==> src/rtl/membus_reader_if.sv <==
// membus_reader_if: memory-bus request/response signals between the block reader and memory.
interface membus_reader_if;
    logic        membus_rq_cyc;
    logic        membus_rd_rq;
    logic [17:0] membus_ma;
    logic        membus_fmc_select;
    logic        membus_addr_ack;
    logic        membus_rd_rs;
    logic [35:0] membus_mb_in;
    modport master (
        output membus_rq_cyc, membus_rd_rq, membus_ma, membus_fmc_select,
        input  membus_addr_ack, membus_rd_rs, membus_mb_in
    );
    modport slave (
        input  membus_rq_cyc, membus_rd_rq, membus_ma, membus_fmc_select,
        output membus_addr_ack, membus_rd_rs, membus_mb_in
    );
endinterface

==> src/rtl/membus_reader.sv <==
// membus_reader: reads a block of words over the memory bus, one cycle at a time, and streams them out.
// Define MEMBUS_TIMEOUT_EN to add the address-acknowledge watchdog that raises nxm.
module membus_reader (
    input  logic            clk,
    input  logic            reset,
    input  logic            start,
    input  logic [17:0]     start_addr,
    input  logic [17:0]     count,
    input  logic            fm_en,
    input  logic            abort,
    membus_reader_if.master bus,
    output logic [35:0]     out_word,
    output logic [17:0]     out_addr,
    output logic            out_valid,
    input  logic            out_ready,
    output logic            busy,
    output logic            done,
    output logic            nxm
);
    typedef enum logic [2:0] {IDLE, REQ, ACKWAIT, DATAWAIT, OUT, FIN} state_t;
    state_t      r_state, w_next;
    logic [17:0] r_addr, r_count;
    logic        r_fm, r_pend, r_zdone;
    logic        w_go, w_zero, w_xfer, w_req, w_pend_set, w_timeout;

`ifdef MEMBUS_TIMEOUT_EN
    logic [9:0] r_wd;
    logic       r_nxm;
    assign w_timeout = (r_state == ACKWAIT) && !bus.membus_addr_ack && (r_wd == 10'h3ff);
    assign nxm       = r_nxm;
    // Watchdog sits at zero outside ACKWAIT, so every entry starts a fresh count.
    always_ff @(posedge clk) begin
        if (reset) begin
            r_wd  <= '0;
            r_nxm <= 1'b0;
        end else begin
            r_wd  <= (r_state == ACKWAIT) ? r_wd + 10'd1 : '0;
            r_nxm <= w_go ? 1'b0 : (r_nxm | w_timeout);
        end
    end
`else
    assign w_timeout = 1'b0;
    assign nxm       = 1'b0;
`endif

    assign w_go       = start && (r_state == IDLE) && (count != '0);
    assign w_zero     = start && (r_state == IDLE) && (count == '0);
    assign w_xfer     = (r_state == OUT) && out_ready;
    assign w_req      = (r_state == REQ) || (r_state == ACKWAIT);
    // An abort that arrives once the memory has committed to a data cycle waits for the word.
    assign w_pend_set = abort && ((r_state == DATAWAIT) || ((r_state == ACKWAIT) && bus.membus_addr_ack));

    always_comb begin
        w_next = r_state;
        case (r_state)
            IDLE:     w_next = w_go ? REQ : IDLE;
            REQ:      w_next = abort ? FIN : ACKWAIT;
            ACKWAIT:  w_next = bus.membus_addr_ack ? DATAWAIT : (abort || w_timeout) ? FIN : ACKWAIT;
            DATAWAIT: w_next = bus.membus_rd_rs ? OUT : DATAWAIT;
            OUT:      w_next = w_xfer ? ((r_count == 18'd1 || r_pend || abort) ? FIN : REQ)
                                      : ((abort && !r_pend) ? FIN : OUT);
            FIN:      w_next = IDLE;
            default:  w_next = IDLE;
        endcase
    end

    always_ff @(posedge clk) begin
        if (reset) begin
            r_state  <= IDLE;
            r_addr   <= '0;
            r_count  <= '0;
            r_fm     <= 1'b0;
            r_pend   <= 1'b0;
            r_zdone  <= 1'b0;
            out_word <= '0;
            out_addr <= '0;
        end else begin
            r_state <= w_next;
            r_zdone <= w_zero;
            r_pend  <= (r_state == FIN) ? 1'b0 : (r_pend | w_pend_set);
            if (w_go) begin
                r_addr  <= start_addr;
                r_count <= count;
                r_fm    <= fm_en;
            end
            if (w_xfer) begin
                r_addr  <= r_addr + 18'd1;
                r_count <= r_count - 18'd1;
            end
            if ((r_state == DATAWAIT) && bus.membus_rd_rs) begin
                out_word <= bus.membus_mb_in;
                out_addr <= r_addr;
            end
        end
    end

    assign bus.membus_rq_cyc     = w_req;
    assign bus.membus_rd_rq      = w_req;
    assign bus.membus_ma         = w_req ? r_addr : '0;
    assign bus.membus_fmc_select = w_req && r_fm && (r_addr < 18'o20);
    assign out_valid             = (r_state == OUT);
    assign busy                  = (r_state != IDLE);
    assign done                  = (r_state == FIN) || r_zdone;
endmodule

==> src/flat_wrapper.sv <==
// flat-port wrapper written by rule: the top's interface ports become plain ports
module membus_reader_flat 
  (clk, reset, start, start_addr, count, fm_en, abort, out_word, out_addr, out_valid, out_ready, busy, done, nxm, bus_membus_rq_cyc, bus_membus_rd_rq, bus_membus_ma, bus_membus_fmc_select, bus_membus_addr_ack, bus_membus_rd_rs, bus_membus_mb_in);
  membus_reader_if bus_i ();
  input  logic clk;
  input  logic reset;
  input  logic start;
  input  logic [17:0] start_addr;
  input  logic [17:0] count;
  input  logic fm_en;
  input  logic abort;
  output logic [35:0] out_word;
  output logic [17:0] out_addr;
  output logic out_valid;
  input  logic out_ready;
  output logic busy;
  output logic done;
  output logic nxm;
  output wire logic [$bits(bus_i.membus_rq_cyc)-1:0] bus_membus_rq_cyc;
  output wire logic [$bits(bus_i.membus_rd_rq)-1:0] bus_membus_rd_rq;
  output wire logic [$bits(bus_i.membus_ma)-1:0] bus_membus_ma;
  output wire logic [$bits(bus_i.membus_fmc_select)-1:0] bus_membus_fmc_select;
  input wire logic [$bits(bus_i.membus_addr_ack)-1:0] bus_membus_addr_ack;
  input wire logic [$bits(bus_i.membus_rd_rs)-1:0] bus_membus_rd_rs;
  input wire logic [$bits(bus_i.membus_mb_in)-1:0] bus_membus_mb_in;
  assign bus_membus_rq_cyc = bus_i.membus_rq_cyc;
  assign bus_membus_rd_rq = bus_i.membus_rd_rq;
  assign bus_membus_ma = bus_i.membus_ma;
  assign bus_membus_fmc_select = bus_i.membus_fmc_select;
  assign bus_i.membus_addr_ack = bus_membus_addr_ack;
  assign bus_i.membus_rd_rs = bus_membus_rd_rs;
  assign bus_i.membus_mb_in = bus_membus_mb_in;
  membus_reader u_core (.clk(clk), .reset(reset), .start(start), .start_addr(start_addr), .count(count), .fm_en(fm_en), .abort(abort), .bus(bus_i), .out_word(out_word), .out_addr(out_addr), .out_valid(out_valid), .out_ready(out_ready), .busy(busy), .done(done), .nxm(nxm));
endmodule
==> config.mk <==
export PLATFORM = ihp-sg13g2
export DESIGN_NAME = membus_reader_flat
export DESIGN_NICKNAME = d
export VERILOG_FILES = /design/src/rtl/membus_reader_if.sv /design/src/rtl/membus_reader.sv /design/src/flat_wrapper.sv
export SDC_FILE = /design/constraint.sdc
export NUM_CORES = 1
export LEC_CHECK = 0
export ABC_AREA = 1
export BUFFER_PORTS_ARGS = -buffer_cell sg13g2_buf_2
export CAP_MARGIN = 25
export CORE_MARGIN = 20
export CORE_UTILIZATION = 50
export DETAILED_ROUTE_END_ITERATION = 12
export PLACE_DENSITY = 0.78
export SLEW_MARGIN = 20
export SYNTH_ARGS = -nofsm -noshare
export SYNTH_HDL_FRONTEND = slang
export SYNTH_SLANG_ARGS = --single-unit
export TNS_END_PERCENT = 1
==> constraint.sdc <==
create_clock -name clk -period 1.9 [get_ports clk]
set_clock_uncertainty 0.2 [all_clocks]
set_input_delay 0.19 -clock clk [delete_from_list [all_inputs] [get_ports clk]]
set_output_delay 0.19 -clock clk [all_outputs]
set_load 0.05 [all_outputs]
# --- Word-level counts from Yosys, hierarchy flattened ---
# Cells that the tools add are included.
word_totals:
  n_memories: 0
  out_inout_bits: 79
  in_bits: 80
  elab_cells: 53
  ram_bits: 0
  ff_bits: 96
  latch_bits: 0
  rom_bits: 0
classes:
  order_cmp: 1
  mul: 0
  reduce_logical: 22
  n_shift: 0
  div: 0
  n_eq_ne: 6
  add_sub_neg: 2
  bitwise_logic: 1
  muxes: 13
op_table:
  columns: ["cell", "count"]
  rows:
  - ["$mux 18", 5]
  - ["$add 18x1->18 const B", 1]
  - ["$eq 18x1->1 const B", 1]
  - ["$logic_not 18->1", 1]
  - ["$lt 18x5->1 const B", 1]
  - ["$reduce_bool 18->1", 1]
  - ["$sub 18x1->18 const B", 1]
  - ["$mux 3", 5]
  - ["$pmux 3 s5", 1]
  - ["$logic_and 1x1->1", 10]
  - ["$eq 3x2->1 const B", 2]
  - ["$eq 3x3->1 const B", 2]
  - ["$logic_or 1x1->1", 5]
  - ["$eq 3x1->1 const B", 1]
  - ["$logic_not 3->1", 1]
  - ["$reduce_bool 3->1", 1]
  - ["$mux 1", 2]
  - ["$reduce_bool 2->1", 1]
  - ["$reduce_or 2->1", 1]
  - ["$logic_not 1->1", 1]
  - ["$or 1x1->1", 1]

# --- Longest topological paths before layout ---
# Gate-level depths: netlist of the first run.
depth:
  depth_word: 6
  ltp_mapped: 14
  ltp_nobuf: 14

# --- Least setup slack after synthesis of the first run ---
# OpenSTA, ideal clock, no wires.
synth_path:
  path_type: "register -> output"
  start: "register u_core.r_state[1]"
  end: "output port bus_membus_fmc_select"
  t_required_ns: 1.510
  path_buffers: 1
  arrival_ns: 1.484
  path_stages_with_launch: 8
  setup_slack_ns: 0.026
  path_cell_list: "dfrbpq_1 > inv_1 > nor2_1 > nand2_1 > nand2_1 > inv_1 > buf_1 > nor4_1"
synth_between:
  elab_chain_cells: 4
  elab_cells_between_ends: 5
  cone_classes: "eq/ne (2); reduce/logical (3)"
synth_lines:
  columns: ["item", "line", "source"]
  rows:
  - ["from (decl)", "membus_reader.sv:21", "state_t r_state, w_next;"]
  - ["from (signal assigned)", "membus_reader.sv:78", "r_state <= w_next;"]
  - ["$eq 3x1->1 or $eq 3x2->1 (tied branches)", "membus_reader.sv:49", "assign w_req = (r_state == REQ) || (r_state == ACKWAIT);"]
  - ["$logic_or 1x1->1 (*)", "membus_reader.sv:49", null]
  - ["via bus_membus_rd_rq", "flat_wrapper.sv:20", "output wire logic [$bits(bus_i.membus_rd_rq)-1:0] bus_membus_rd_rq;"]
  - ["$logic_and 1x1->1 (*) (2 in a row)", "membus_reader.sv:100", "assign bus.membus_fmc_select = w_req && r_fm && (r_addr < 18'o20);"]
  - ["to (decl)", "flat_wrapper.sv:22", "output wire logic [$bits(bus_i.membus_fmc_select)-1:0] bus_membus_fmc_select;"]
# Mark *: on every way through the listed nets, which the timed path passes. The rest lies on a longest branch.

# --- Worst setup path after layout of the first run ---
layout_path:
  start: "register u_core.r_addr[1]"
  end: "register u_core.r_addr[16]"
layout_between:
  elab_chain_cells: 2
layout_lines:
  columns: ["item", "line", "source"]
  rows:
  - ["from (decl)", "membus_reader.sv:22", "logic [17:0] r_addr, r_count;"]
  - ["from (signal assigned)", "membus_reader.sv:82", "r_addr <= start_addr;"]
  - ["from (signal assigned)", "membus_reader.sv:87", "r_addr <= r_addr + 18'd1;"]
  - ["$add 18x1->18", "membus_reader.sv:87", null]
  - ["$mux 18", "membus_reader.sv:86", "if (w_xfer) begin"]
# No other way between the ends.
# A chain may end at the register's enable or synchronous reset.

==> results of run 1 <==
-- per-stage QoR --
| step | setup WS [ps] | hold WS (ps) |
|---|---|---|
| final | 40.0 | 42.3 |
| after global placement | 130 | 73.8 |
| after floorplan | 26.4 | 66.1 |
| after global routing | -65.9 | 42.1 |
| after CTS | 32.4 | 25.5 |
| after detailed placement | 76.2 | 78.4 |
-- cells by family after synthesis --
family / share of synthesized area
simple gates: 0.143
xor+xnor: 0.00804
flops: 0.521
compound gates: 0.225
other cells: 0.00161
buf+inv: 0.101
-- what timing repair did --
action / 4_1_cts / 5_1_grt
hold endpoints to repair: 78 / 0
setup endpoints to repair: 0 / 34
setup buffers: 0 / 7
resized for setup: 0 / 13
hold buffers: 81 / 0
-- cell type report --
class	count	area, um2
clock buffers	17	392
fillers	712	4180
inverters	99	546
multi-input cells	371	3420
flip-flops and latches	96	4710
tie cells	97	704
repair buffers	304	3260
-- metal layers --
metal   global-route usage  part of all wire  up-vias
Metal1                   -                 -     2756
Metal3               0.162              0.44      235
Metal4             0.00295             0.053        3
Metal2               0.271              0.51     2505
Metal5                   0           0.00050        -
-- synthesized netlist by cell type, types with 5 or more instances --
master and n:
sg13g2_nor2b_1 7, sg13g2_nand2_1 40, sg13g2_o21ai_1 91, sg13g2_nand4_1 6, sg13g2_dfrbpq_1 96, sg13g2_a221oi_1 5, sg13g2_nor4_1 9, sg13g2_a21oi_1 102
sg13g2_nor3_1 16, sg13g2_nand2b_1 5, sg13g2_inv_1 97, sg13g2_nand3_1 11, sg13g2_buf_1 33, sg13g2_nor2_1 40, sg13g2_a22oi_1 12
-- worst max path at each step --
| stage | start | endpoint | slack (ps) |
|---|---|---|---|
| finish | u_core.r_addr[1] | u_core.r_addr[16] | 40 |
| CTS | u_core.r_state[1] | bus_membus_ma[14] | 30 |
| floorplan | u_core.r_state[1] | bus_membus_fmc_select | 30 |
| detailed placement | count[14] | u_core.r_count[4] | 80 |
| global route | u_core.r_addr[1] | u_core.r_addr[17] | -70 |
| global placement | u_core.r_addr[1] | u_core.r_addr[16] | 130 |
-- worst max-delay path: cells and delay by family (launching register included) --
kind	cells	cell delay [ps]
xor gates and xnor gates	1	80
AOI/OAI and AO/OA	2	190
DFF	1	210
and+or+nand+nor	8	1040
-- power by group --
part,switching [mW],internal (mW)
logic,0.590,0.376
clock network,0.484,0.635
registers,0.0936,2.94
-- state kept, by name (all words and copies together), names as in the netlist --
register,cells
u_core.r_zdone,1
u_core.r_count,18
u_core.r_addr,18
u_core.r_pend,1
u_core.r_state,3
u_core.out_addr,18
u_core.r_fm,1
u_core.out_word,36
-- cell usage in the layout (no fill, tap or decap), drive strengths merged, types with 3 or more instances in the layout --
cell	Yosys	routed
nand2	44	44
inv	99	99
a21o	4	4
nor2b	7	7
nand3b	4	4
nand2b	5	5
buf	39	240
nor4	9	9
nand3	11	11
a21oi	104	104
a221oi	5	5
nor2	43	43
nor3	18	18
tiehi	1	96
dlygate4sd3	0	81
a22oi	12	12
xnor2	3	3
o21ai	91	91
dfrbpq	96	96
nand4	6	6
==> flow_summary.rst, run 1 <==
.. list-table::
   :header-rows: 1

   * - Metric
     - Value
   * - Number of sinks driven by the clock tree
     - 96
   * - Reg2Reg Capture Point
     - u_core.r_addr[16]
   * - Cell count of the worst hold path
     - 6
   * - Total power after layout
     - roughly 5 mW
   * - Cell chain of the critical path
     - nand2_2 > nor2_2 > nand4_1 > nor3_2 > nand4_1 > nor3_2 > nand2_2 > nor2_2 > xnor2_1 > o21ai_1 > a21oi_2
   * - Post-DRT Antenna Nets
     - 0
   * - Final Hold Violating Endpoints
     - 0
   * - Required arrival time at the worst endpoint
     - 1900 ps
   * - Growth of design area from synthesis to finish
     - 44.3%
   * - Max-capacitance violation count
     - 0
   * - Pin count of the biggest net entering global routing
     - 17
   * - Yosys Warn Count
     - 1
   * - Pins over their fanout limit
     - 1
   * - Sum of Metal4 wire segment lengths after detailed routing
     - between 1000 and 1500 um
   * - Sum of negative setup slack
     - 0 ps
   * - Crit path largest cell delay
     - approximately 210 ps
   * - Vias
     - approximately 5500
   * - Post-synthesis instance area
     - about 9000 um2
   * - Total global routing track utilization
     - 0.106
   * - Tap cells
     - 0
   * - Leakage Power
     - about 360 nW
   * - Setup Crit Path Kind
     - reg2reg
   * - CTS tree
     - done
   * - Clock transition at the register clock pins on the worst setup and hold paths after CTS
     - ~40 ps
   * - Placed cell count
     - around 900
   * - Final Core Density
     - 0.757
   * - Post-Layout Cell Count
     - approximately 980
   * - Worst IR Drop VDD
     - 5.42 mV
   * - Htree depth
     - 4
   * - Antenna diode instance count
     - 0
   * - # rows
     - 34
   * - Status
     - finished with violations
   * - Aggregate global routing overflow
     - 0
   * - Synth top area cells
     - sg13g2_dfrbpq_1 52%, sg13g2_a21oi_1 10%, sg13g2_o21ai_1 9.1%
   * - Top cell type's share of synthesized area
     - 0.521
   * - Clock insertion delay at the later pin of the skew report
     - about 330 ps
   * - End point of the worst hold path
     - u_core.r_state[1]
   * - Nature of the critical path startpoint
     - flop
   * - Area after detailed placement
     - about 11000 um2
   * - Post-detail-place hpwl
     - 17300 um
   * - Setup-failing EPs final
     - 0
   * - Count of unresolved DRC violations after routing
     - 0
   * - Iter 0 DRT Violations
     - around 270
   * - Internal reg-to-reg setup slack
     - between 30 and 40 ps
   * - Power per cell area
     - 393 nW/um2
   * - Width of the die
     - between 150 and 200 um
   * - Worst r2r src
     - u_core.r_addr[1]
   * - Class of the worst hold path
     - in2reg
   * - Number of I/O pins
     - around 160
   * - Fraction of the yosys area taken by sequential cells
     - 0.521
   * - Clock root buffer master
     - sg13g2_buf_4
   * - Die extent in y
     - 174 um
   * - Total length of routed Metal3 wires
     - between 10000 and 15000 um
   * - First-pass GRT wire length
     - ~37000 um
   * - DRT Metal2 WL
     - 12200 um
   * - First-pass iteration count of the detailed router
     - 5
   * - Final standard cell area without fillers
     - between 10000 and 15000 um2
   * - Cell taking the most area after synthesis
     - sg13g2_dfrbpq_1
   * - Depth of the worst register-to-register path
     - 11
   * - Fraction of final layout cells with drive strength greater than 1
     - 0.212
   * - Antenna violations before repair
     - 0
   * - Core region area
     - 17200 um2
   * - Cell with the biggest individual delay on the critical path
     - sg13g2_dfrbpq_2
   * - Hold Path Origin
     - bus_membus_addr_ack
   * - Clock buffers created by TritonCTS
     - 17
   * - Failing checks
     - max-fanout violations
   * - Critical path peak fanout
     - 4
   * - Crit. End Element
     - flop
   * - Gp weighted congestion
     - around 0.58
   * - Via-to-Cell Ratio
     - about 5.6
   * - Number of global-route vias before repair
     - 5525
   * - Worst path arrival time
     - ~1900 ps
   * - Top achievable clock speed
     - about 540 MHz
   * - Final routed wirelength across all metal layers
     - ~24000 um
   * - Final count of pins violating max slew
     - 0
   * - Synthesized flop and latch total
     - 96
   * - Unique masters post-synth
     - 32
   * - Mean instance size in the synthesized netlist
     - roughly 15 um2
   * - Slew at the pin closest to its max-slew limit
     - between 200 and 300 ps
   * - Gate count of the mapped netlist
     - between 600 and 700
   * - Flip-flop cell with the highest count after synthesis
     - sg13g2_dfrbpq_1
   * - Number of buffers on the longest clock path
     - 2
   * - RSZ-0062 raised after global routing
     - true
   * - Fin nets
     - about 1100
   * - Die area
     - between 30000 and 40000 um2
   * - Per-cell routed wire length
     - roughly 24 um
   * - Count of buffers inserted at the top-level ports
     - around 160
   * - Post-route minimum period
     - about 1900 ps
   * - Tightest slew margin relative to the limit
     - 0.893
   * - Final period util
     - 0.979
   * - Initial core utilization
     - 0.525
(Power assumes the default switching activity.)
==> inputs of run 2 (changes only) <==
==> constraint.sdc (replaced) <==
create_clock -name clk -period 1.9 [get_ports clk]
set_clock_uncertainty 0.2 [all_clocks]
set_input_delay 0.285 -clock clk [delete_from_list [all_inputs] [get_ports clk]]
set_output_delay 0.285 -clock clk [all_outputs]
set_load 0.05 [all_outputs]
==> run 2 against run 1 <==
The run still ends with max-fanout violations unresolved. Global-route usage decreased by 0.33 points. Routed wire length shrank 1.5%. Cell count fell by 0.41%. Via count decreased by 1.5%. Sequential share of layout area up 0.27 points. Combinational power is 0.5% lower. Clock power is essentially flat. Die area stayed put. Largest cell class unchanged.
==> flow_summary.rst, run 2 (synthesized netlist as in run 1, its figures left out) <==
.. list-table::
   :header-rows: 1

   * - Metric
     - Value
   * - Die extent in y
     - ~170 um
   * - Total length of routed Metal3 wires
     - roughly 10000 um
   * - Pre-CTS setup slack
     - -14.5 ps
   * - Post-detail-place hpwl
     - roughly 17000 um
   * - Setup-failing EPs final
     - 0
   * - Number of I/O pins
     - 159
   * - Final Hold Violating Endpoints
     - 0
   * - Power per cell area
     - approximately 400 nW/um2
   * - Placed cell count
     - about 880
   * - Fraction of final layout cells with drive strength greater than 1
     - 0.214
   * - Status
     - finished with violations
   * - Total global routing track utilization
     - 0.102
   * - Final count of pins violating max slew
     - 0
   * - Antenna violations before repair
     - 0
   * - Worst path arrival time
     - between 1500 and 2000 ps
   * - Nature of the critical path startpoint
     - flop
   * - Sum of Metal4 wire segment lengths after detailed routing
     - 1250 um
   * - Slew at the pin closest to its max-slew limit
     - between 200 and 300 ps
   * - First-pass iteration count of the detailed router
     - 5
   * - Post-route minimum period
     - between 1500 and 2000 ps
   * - Leakage Power
     - ~370 nW
   * - Post-DRT Antenna Nets
     - 0
   * - Final routed wirelength across all metal layers
     - approximately 24000 um
   * - Reg2Reg Capture Point
     - u_core.r_addr[16]
   * - RSZ-0062 raised after global routing
     - true
   * - Clock insertion delay at the later pin of the skew report
     - roughly 330 ps
   * - Number of sinks driven by the clock tree
     - between 90 and 100
   * - Fin nets
     - ~1100
   * - Worst IR Drop VDD
     - approximately 3.8 mV
   * - CTS tree
     - done
   * - Crit. path cell count
     - 12
   * - Initial core utilization
     - 0.525
   * - Antenna diode instance count
     - 0
   * - Count of unresolved DRC violations after routing
     - 0
   * - Commonest non-fill, non-tap cells in the layout
     - 163 x sg13g2_buf_2, 102 x sg13g2_a21oi_1, 96 x sg13g2_inv_1, 96 x sg13g2_tiehi, 93 x sg13g2_dfrbpq_1
   * - Sum of buffers and inverters on the critical path
     - 1
   * - Clock buffers created by TritonCTS
     - 17
   * - Failing checks
     - max-fanout violations
   * - Cell count of the worst hold path
     - 3
   * - Number of buffers on the longest clock path
     - 2
   * - Setup Crit Path Kind
     - reg2reg
   * - Cell chain of the critical path
     - nand2_2 > nor2_2 > nand4_1 > buf_2 > nor3_2 > nand4_1 > nor3_2 > nand2_2 > nor2_2 > xnor2_1 > o21ai_1 > a21oi_2
   * - Aggregate global routing overflow
     - 0
   * - Clock transition at the register clock pins on the worst setup and hold paths after CTS
     - around 40 ps
   * - # rows
     - 34
   * - Critical path peak fanout
     - 4
   * - Core region area
     - between 15000 and 20000 um2
   * - Hold Path Origin
     - start_addr[9]
   * - Required arrival time at the worst endpoint
     - between 1500 and 2000 ps
   * - Max-capacitance violation count
     - 0
   * - Per-cell routed wire length
     - 24.1 um
   * - Final period util
     - 0.976
   * - Launch point of the worst path
     - u_core.r_addr[0]
   * - Largest delay contributor family on the critical path
     - simple AND/OR/NAND/NOR gates
   * - Clock root buffer master
     - sg13g2_buf_4
   * - Pins over their fanout limit
     - 1
   * - Post-Layout Cell Count
     - 980
   * - Gp weighted congestion
     - between 0.5 and 0.6
   * - Crit path largest cell delay
     - between 200 and 250 ps
   * - Final Core Density
     - 0.751
   * - Internal reg-to-reg setup slack
     - 40 ps
   * - Growth of design area from synthesis to finish
     - 43.2%
   * - Number of global-route vias before repair
     - ~5300
   * - Final setup slack of the worst path
     - around 45 ps
   * - Leading cell type in the layout, fill and taps excluded
     - sg13g2_buf_2
   * - Via-to-Cell Ratio
     - about 5.5
   * - Register name with the most flops
     - u_core.out_word
   * - Class of the worst hold path
     - in2reg
   * - Tap cells
     - 0
   * - End point of the worst hold path
     - u_core.r_addr[9]
   * - Count of buffers inserted at the top-level ports
     - 157
   * - Top achievable clock speed
     - approximately 540 MHz
   * - First-pass GRT wire length
     - about 36000 um
   * - Worst r2r src
     - u_core.r_addr[0]
   * - Width of the die
     - approximately 170 um
   * - Iter 0 DRT Violations
     - 310
   * - DRT Metal2 WL
     - approximately 12000 um
   * - Number of flip-flops in the largest register
     - 36
   * - Crit. End Element
     - flop
   * - Vias
     - 5416
   * - Die area
     - ~30000 um2
   * - Depth of the worst register-to-register path
     - 12
   * - Tightest slew margin relative to the limit
     - 0.898
   * - Pin count of the biggest net entering global routing
     - 17
   * - Htree depth
     - 4
   * - Cell with the biggest individual delay on the critical path
     - sg13g2_dfrbpq_2
## run 2: changes by cell type in the layout (fill, tap and decap cells not counted), sizes merged
cell	previous run	this run
dlygate4sd3	81	69
buf	240	248
## run 2: final cells by class
class,instances,area [um2]
Clock buffer,17,392
Fill cell,707,4280
Inverter,99,548
Multi-Input combinational cell,371,3440
Sequential cell,96,4710
Tie cell,97,704
Timing Repair Buffer,300,3140
## run 2: power by group
part           switching (mW)  internal, mW  total [mW]
registers              0.0950          2.94        3.03
clock network           0.497         0.634        1.13
logic                   0.595         0.365       0.961
## run 2: through the flow
stage	instance area, um2	hold WS [ps]	TNS [ps]	power, mW
2_1_floorplan	9730	66.1	0	3.60
3_3_place_gp	11200	73.7	0	3.85
3_5_place_dp	11200	79.3	-19.2	3.88
4_1_cts	12800	0.311	-2.93	5.10
5_1_grt	12900	26.3	-294	5.31
6_report	12900	42.7	0	5.12
## run 2: routing by layer
layer / vias up / global-route usage / share of wire
Metal1: 2747 / - / -
Metal2: 2436 / 0.257 / 0.50
Metal3: 231 / 0.162 / 0.44
Metal4: 2 / 0.00280 / 0.053
Metal5: - / 0 / 0.00055
## run 2: worst max path at each step
stage	endpoint	slack [ps]
5_1_grt	u_core.r_addr[16]	-60
3_5_place_dp	u_core.r_addr[16]	-10
4_1_cts	u_core.r_addr[16]	-3
2_1_floorplan	u_core.r_count[12]	130
6_report	u_core.r_addr[16]	40
3_3_place_gp	u_core.r_addr[16]	70
## run 2: tightest hold or removal path: stages
cell and delay, ps:
sg13g2_buf_2 60, sg13g2_a22oi_1 90, sg13g2_a221oi_1 90
## run 2: repair_timing
action	in CTS	in global routing
pin swaps	3	7
endpoints found under the setup margin	19	28
hold buffers	67	2
resized for setup	5	15
hold endpoints to repair	67	2
cloned	0	0
setup buffers	1	11
==> inputs of run 3 (changes only) <==
Settings changed: PLACE_DENSITY 0.78 to 0.75.
==> run 3 against run 2 <==
The flow still finishes with violations (max-fanout violations). Design area increased by 0.29%. Non-clock buffer count shrank 1. Clock power about the same. Routed wire length shrank 4.0%. Sequential power barely moved. Critical path depth is 1 lower. Setup slack gained 16 ps. Via count fell by 3.0%. Fmax increased by 0.88%. Cell count is 0.10% lower.
==> flow_summary.rst, run 3 (synthesized netlist as in run 1, its figures left out) <==
.. list-table::
   :header-rows: 1

   * - Metric
     - Value
   * - Status
     - finished with violations
   * - Failing checks
     - max-fanout violations
   * - Final count of pins violating max slew
     - 0
   * - Clock power frac
     - 0.220
   * - Number of buffers on the longest clock path
     - 2
   * - Fin nets
     - between 1000 and 1500
   * - Final Hold Violating Endpoints
     - 0
   * - Die area
     - just over 30000 um2
   * - Pin count of the biggest net entering global routing
     - 17
   * - Iter 0 DRT Violations
     - 274
   * - Total net switching power
     - ~1.2 mW
   * - Number of flip-flops in the largest register
     - 36
   * - Count of buffers inserted at the top-level ports
     - 157
   * - Gp weighted congestion
     - 0.566
   * - Via-to-Cell Ratio
     - 5.37
   * - Post-route minimum period
     - 1840 ps
   * - Count of unresolved DRC violations after routing
     - 0
   * - Max-capacitance violation count
     - 0
   * - Register name with the most flops
     - u_core.out_word
   * - # rows
     - 34
   * - Top achievable clock speed
     - 544 MHz
   * - Worst IR Drop VDD
     - 6.00 mV
   * - Crit. End Element
     - flop
   * - Antenna violations before repair
     - 0
   * - Clock root buffer master
     - sg13g2_buf_4
   * - Leakage Power
     - 361 nW
   * - Pins over their fanout limit
     - 1
   * - Setup Crit Path Kind
     - reg2reg
   * - Required arrival time at the worst endpoint
     - around 1900 ps
   * - Combinational share of power
     - 0.188
   * - Die extent in y
     - about 170 um
   * - Nature of the critical path startpoint
     - flop
   * - Internal reg-to-reg setup slack
     - approximately 61 ps
   * - RSZ-0062 raised after global routing
     - true
   * - Leading cell type in the layout, fill and taps excluded
     - sg13g2_buf_2
   * - Critical path peak fanout
     - 4
   * - Tightest slew margin relative to the limit
     - 0.905
   * - Seq pwr share
     - 0.592
   * - Post-detail-place hpwl
     - roughly 17000 um
   * - First-pass iteration count of the detailed router
     - 4
   * - Power per cell area
     - between 300 and 400 nW/um2
   * - Final routed wirelength across all metal layers
     - 22700 um
   * - CTS tree
     - done
   * - Number of sinks driven by the clock tree
     - 96
   * - Internal power
     - approximately 4.0 mW
   * - Clock transition at the register clock pins on the worst setup and hold paths after CTS
     - roughly 30 ps
   * - Number of fillers in the final layout
     - 753
   * - Htree depth
     - 4
   * - Initial core utilization
     - 0.525
   * - Core region area
     - around 17000 um2
   * - Growth of design area from synthesis to finish
     - 43.7%
   * - Setup-failing EPs final
     - 0
   * - First-pass GRT wire length
     - 34900 um
   * - Post-DRT Antenna Nets
     - 0
   * - Number of global-route vias before repair
     - about 5300
   * - Total power after layout
     - 5.12 mW
   * - Tap cells
     - 0
   * - Antenna diode instance count
     - 0
   * - Commonest non-fill, non-tap cells in the layout
     - 158 x sg13g2_buf_2, 102 x sg13g2_a21oi_1, 96 x sg13g2_inv_1, 96 x sg13g2_tiehi, 92 x sg13g2_dfrbpq_1
   * - Number of I/O pins
     - ~160
   * - Sum of negative setup slack
     - 0 ps
   * - Class of the worst hold path
     - in2reg
   * - Slew at the pin closest to its max-slew limit
     - around 240 ps
   * - Proportion of total power due to net switching
     - 0.228
   * - Width of the die
     - about 170 um
   * - Vias
     - between 5000 and 6000
   * - Per-cell routed wire length
     - 23.2 um
   * - Clock buffers created by TritonCTS
     - 17
   * - Worst path arrival time
     - roughly 1900 ps
   * - Final period util
     - 0.968
   * - Total global routing track utilization
     - 0.0991
   * - Aggregate global routing overflow
     - 0
   * - Clock insertion delay at the later pin of the skew report
     - 340 ps
   * - Fraction of final layout cells with drive strength greater than 1
     - 0.213
[run 3: cell count changes in the layout (fill, tap and decap cells not counted), sizes merged]
| cell | previous run | this run |
|---|---|---|
| dlygate4sd3 | 69 | 71 |
| buf | 248 | 245 |
[run 3: repair_timing]
action / 4_1_cts / 5_1_grt
endpoints found under the hold margin: 69 / 1
setup endpoints to repair: 16 / 30
pin swaps: 0 / 4
hold buffers: 70 / 1
setup buffers: 0 / 7
gates resized for setup: 3 / 17
[run 3: per-layer routing]
layer   part of all wire  vias up  GRT usage  wire [um]
Metal1                 -     2748          -          -
Metal2              0.52     2381      0.247      11800
Metal3              0.45      127      0.158      10300
Metal4             0.027        0    0.00236        610
Metal5                 0        -          0          0
[run 3: metrics by stage]
step	area, um2	util	hold slack, ps	cells	worst slack [ps]
6_report	13000	0.754	27.8	979	61.0
2_1_floorplan	9730	-	66.1	703	130
5_1_grt	13000	0.754	11.0	979	-22.7
3_5_place_dp	11300	0.656	77.7	884	53.7
4_1_cts	12800	0.746	3.97	971	19.6
3_3_place_gp	11300	0.656	73.0	884	116
[run 3: area by class of cell]
cell class              instances  area, um2  area share
flip-flops and latches         96       4710       0.363
multi-input cells             371       3440       0.265
repair buffers                299       3180       0.245
tie cells                      97        704      0.0543
inverters                      99        548      0.0422
clock buffers                  17        392      0.0302
[run 3: power groups by stage]
stage | sequential [mW] | clock [mW] | combinational, mW
2_1_floorplan | 3.07 | 0 | 0.538
3_3_place_gp | 3.05 | 0 | 0.819
3_5_place_dp | 3.05 | 0 | 0.836
4_1_cts | 3.02 | 1.16 | 0.932
5_1_grt | 3.04 | 1.23 | 1.05
6_report | 3.03 | 1.13 | 0.965
[run 3: final timing paths]
path | endpoint | start | depth (start not counted)
min reg2reg | u_core.out_addr[15] | u_core.out_addr[15] | 2
min | u_core.r_addr[2] | start_addr[2] | 4
max | u_core.r_addr[16] | u_core.r_addr[1] | 11
max reg2reg | u_core.r_addr[16] | u_core.r_addr[1] | 11
[run 3: critical path: stages, from the launching register on]
cell             delay [ps]
sg13g2_dfrbpq_2         210
sg13g2_nand2_2           80
sg13g2_nor2_2            80
sg13g2_nand4_1          160
sg13g2_nor3_2           160
sg13g2_nand4_1          170
sg13g2_nor3_2           200
sg13g2_nand2_2          110
sg13g2_nor2_2            80
sg13g2_xnor2_1           70
sg13g2_o21ai_1          120
sg13g2_a21oi_2           70
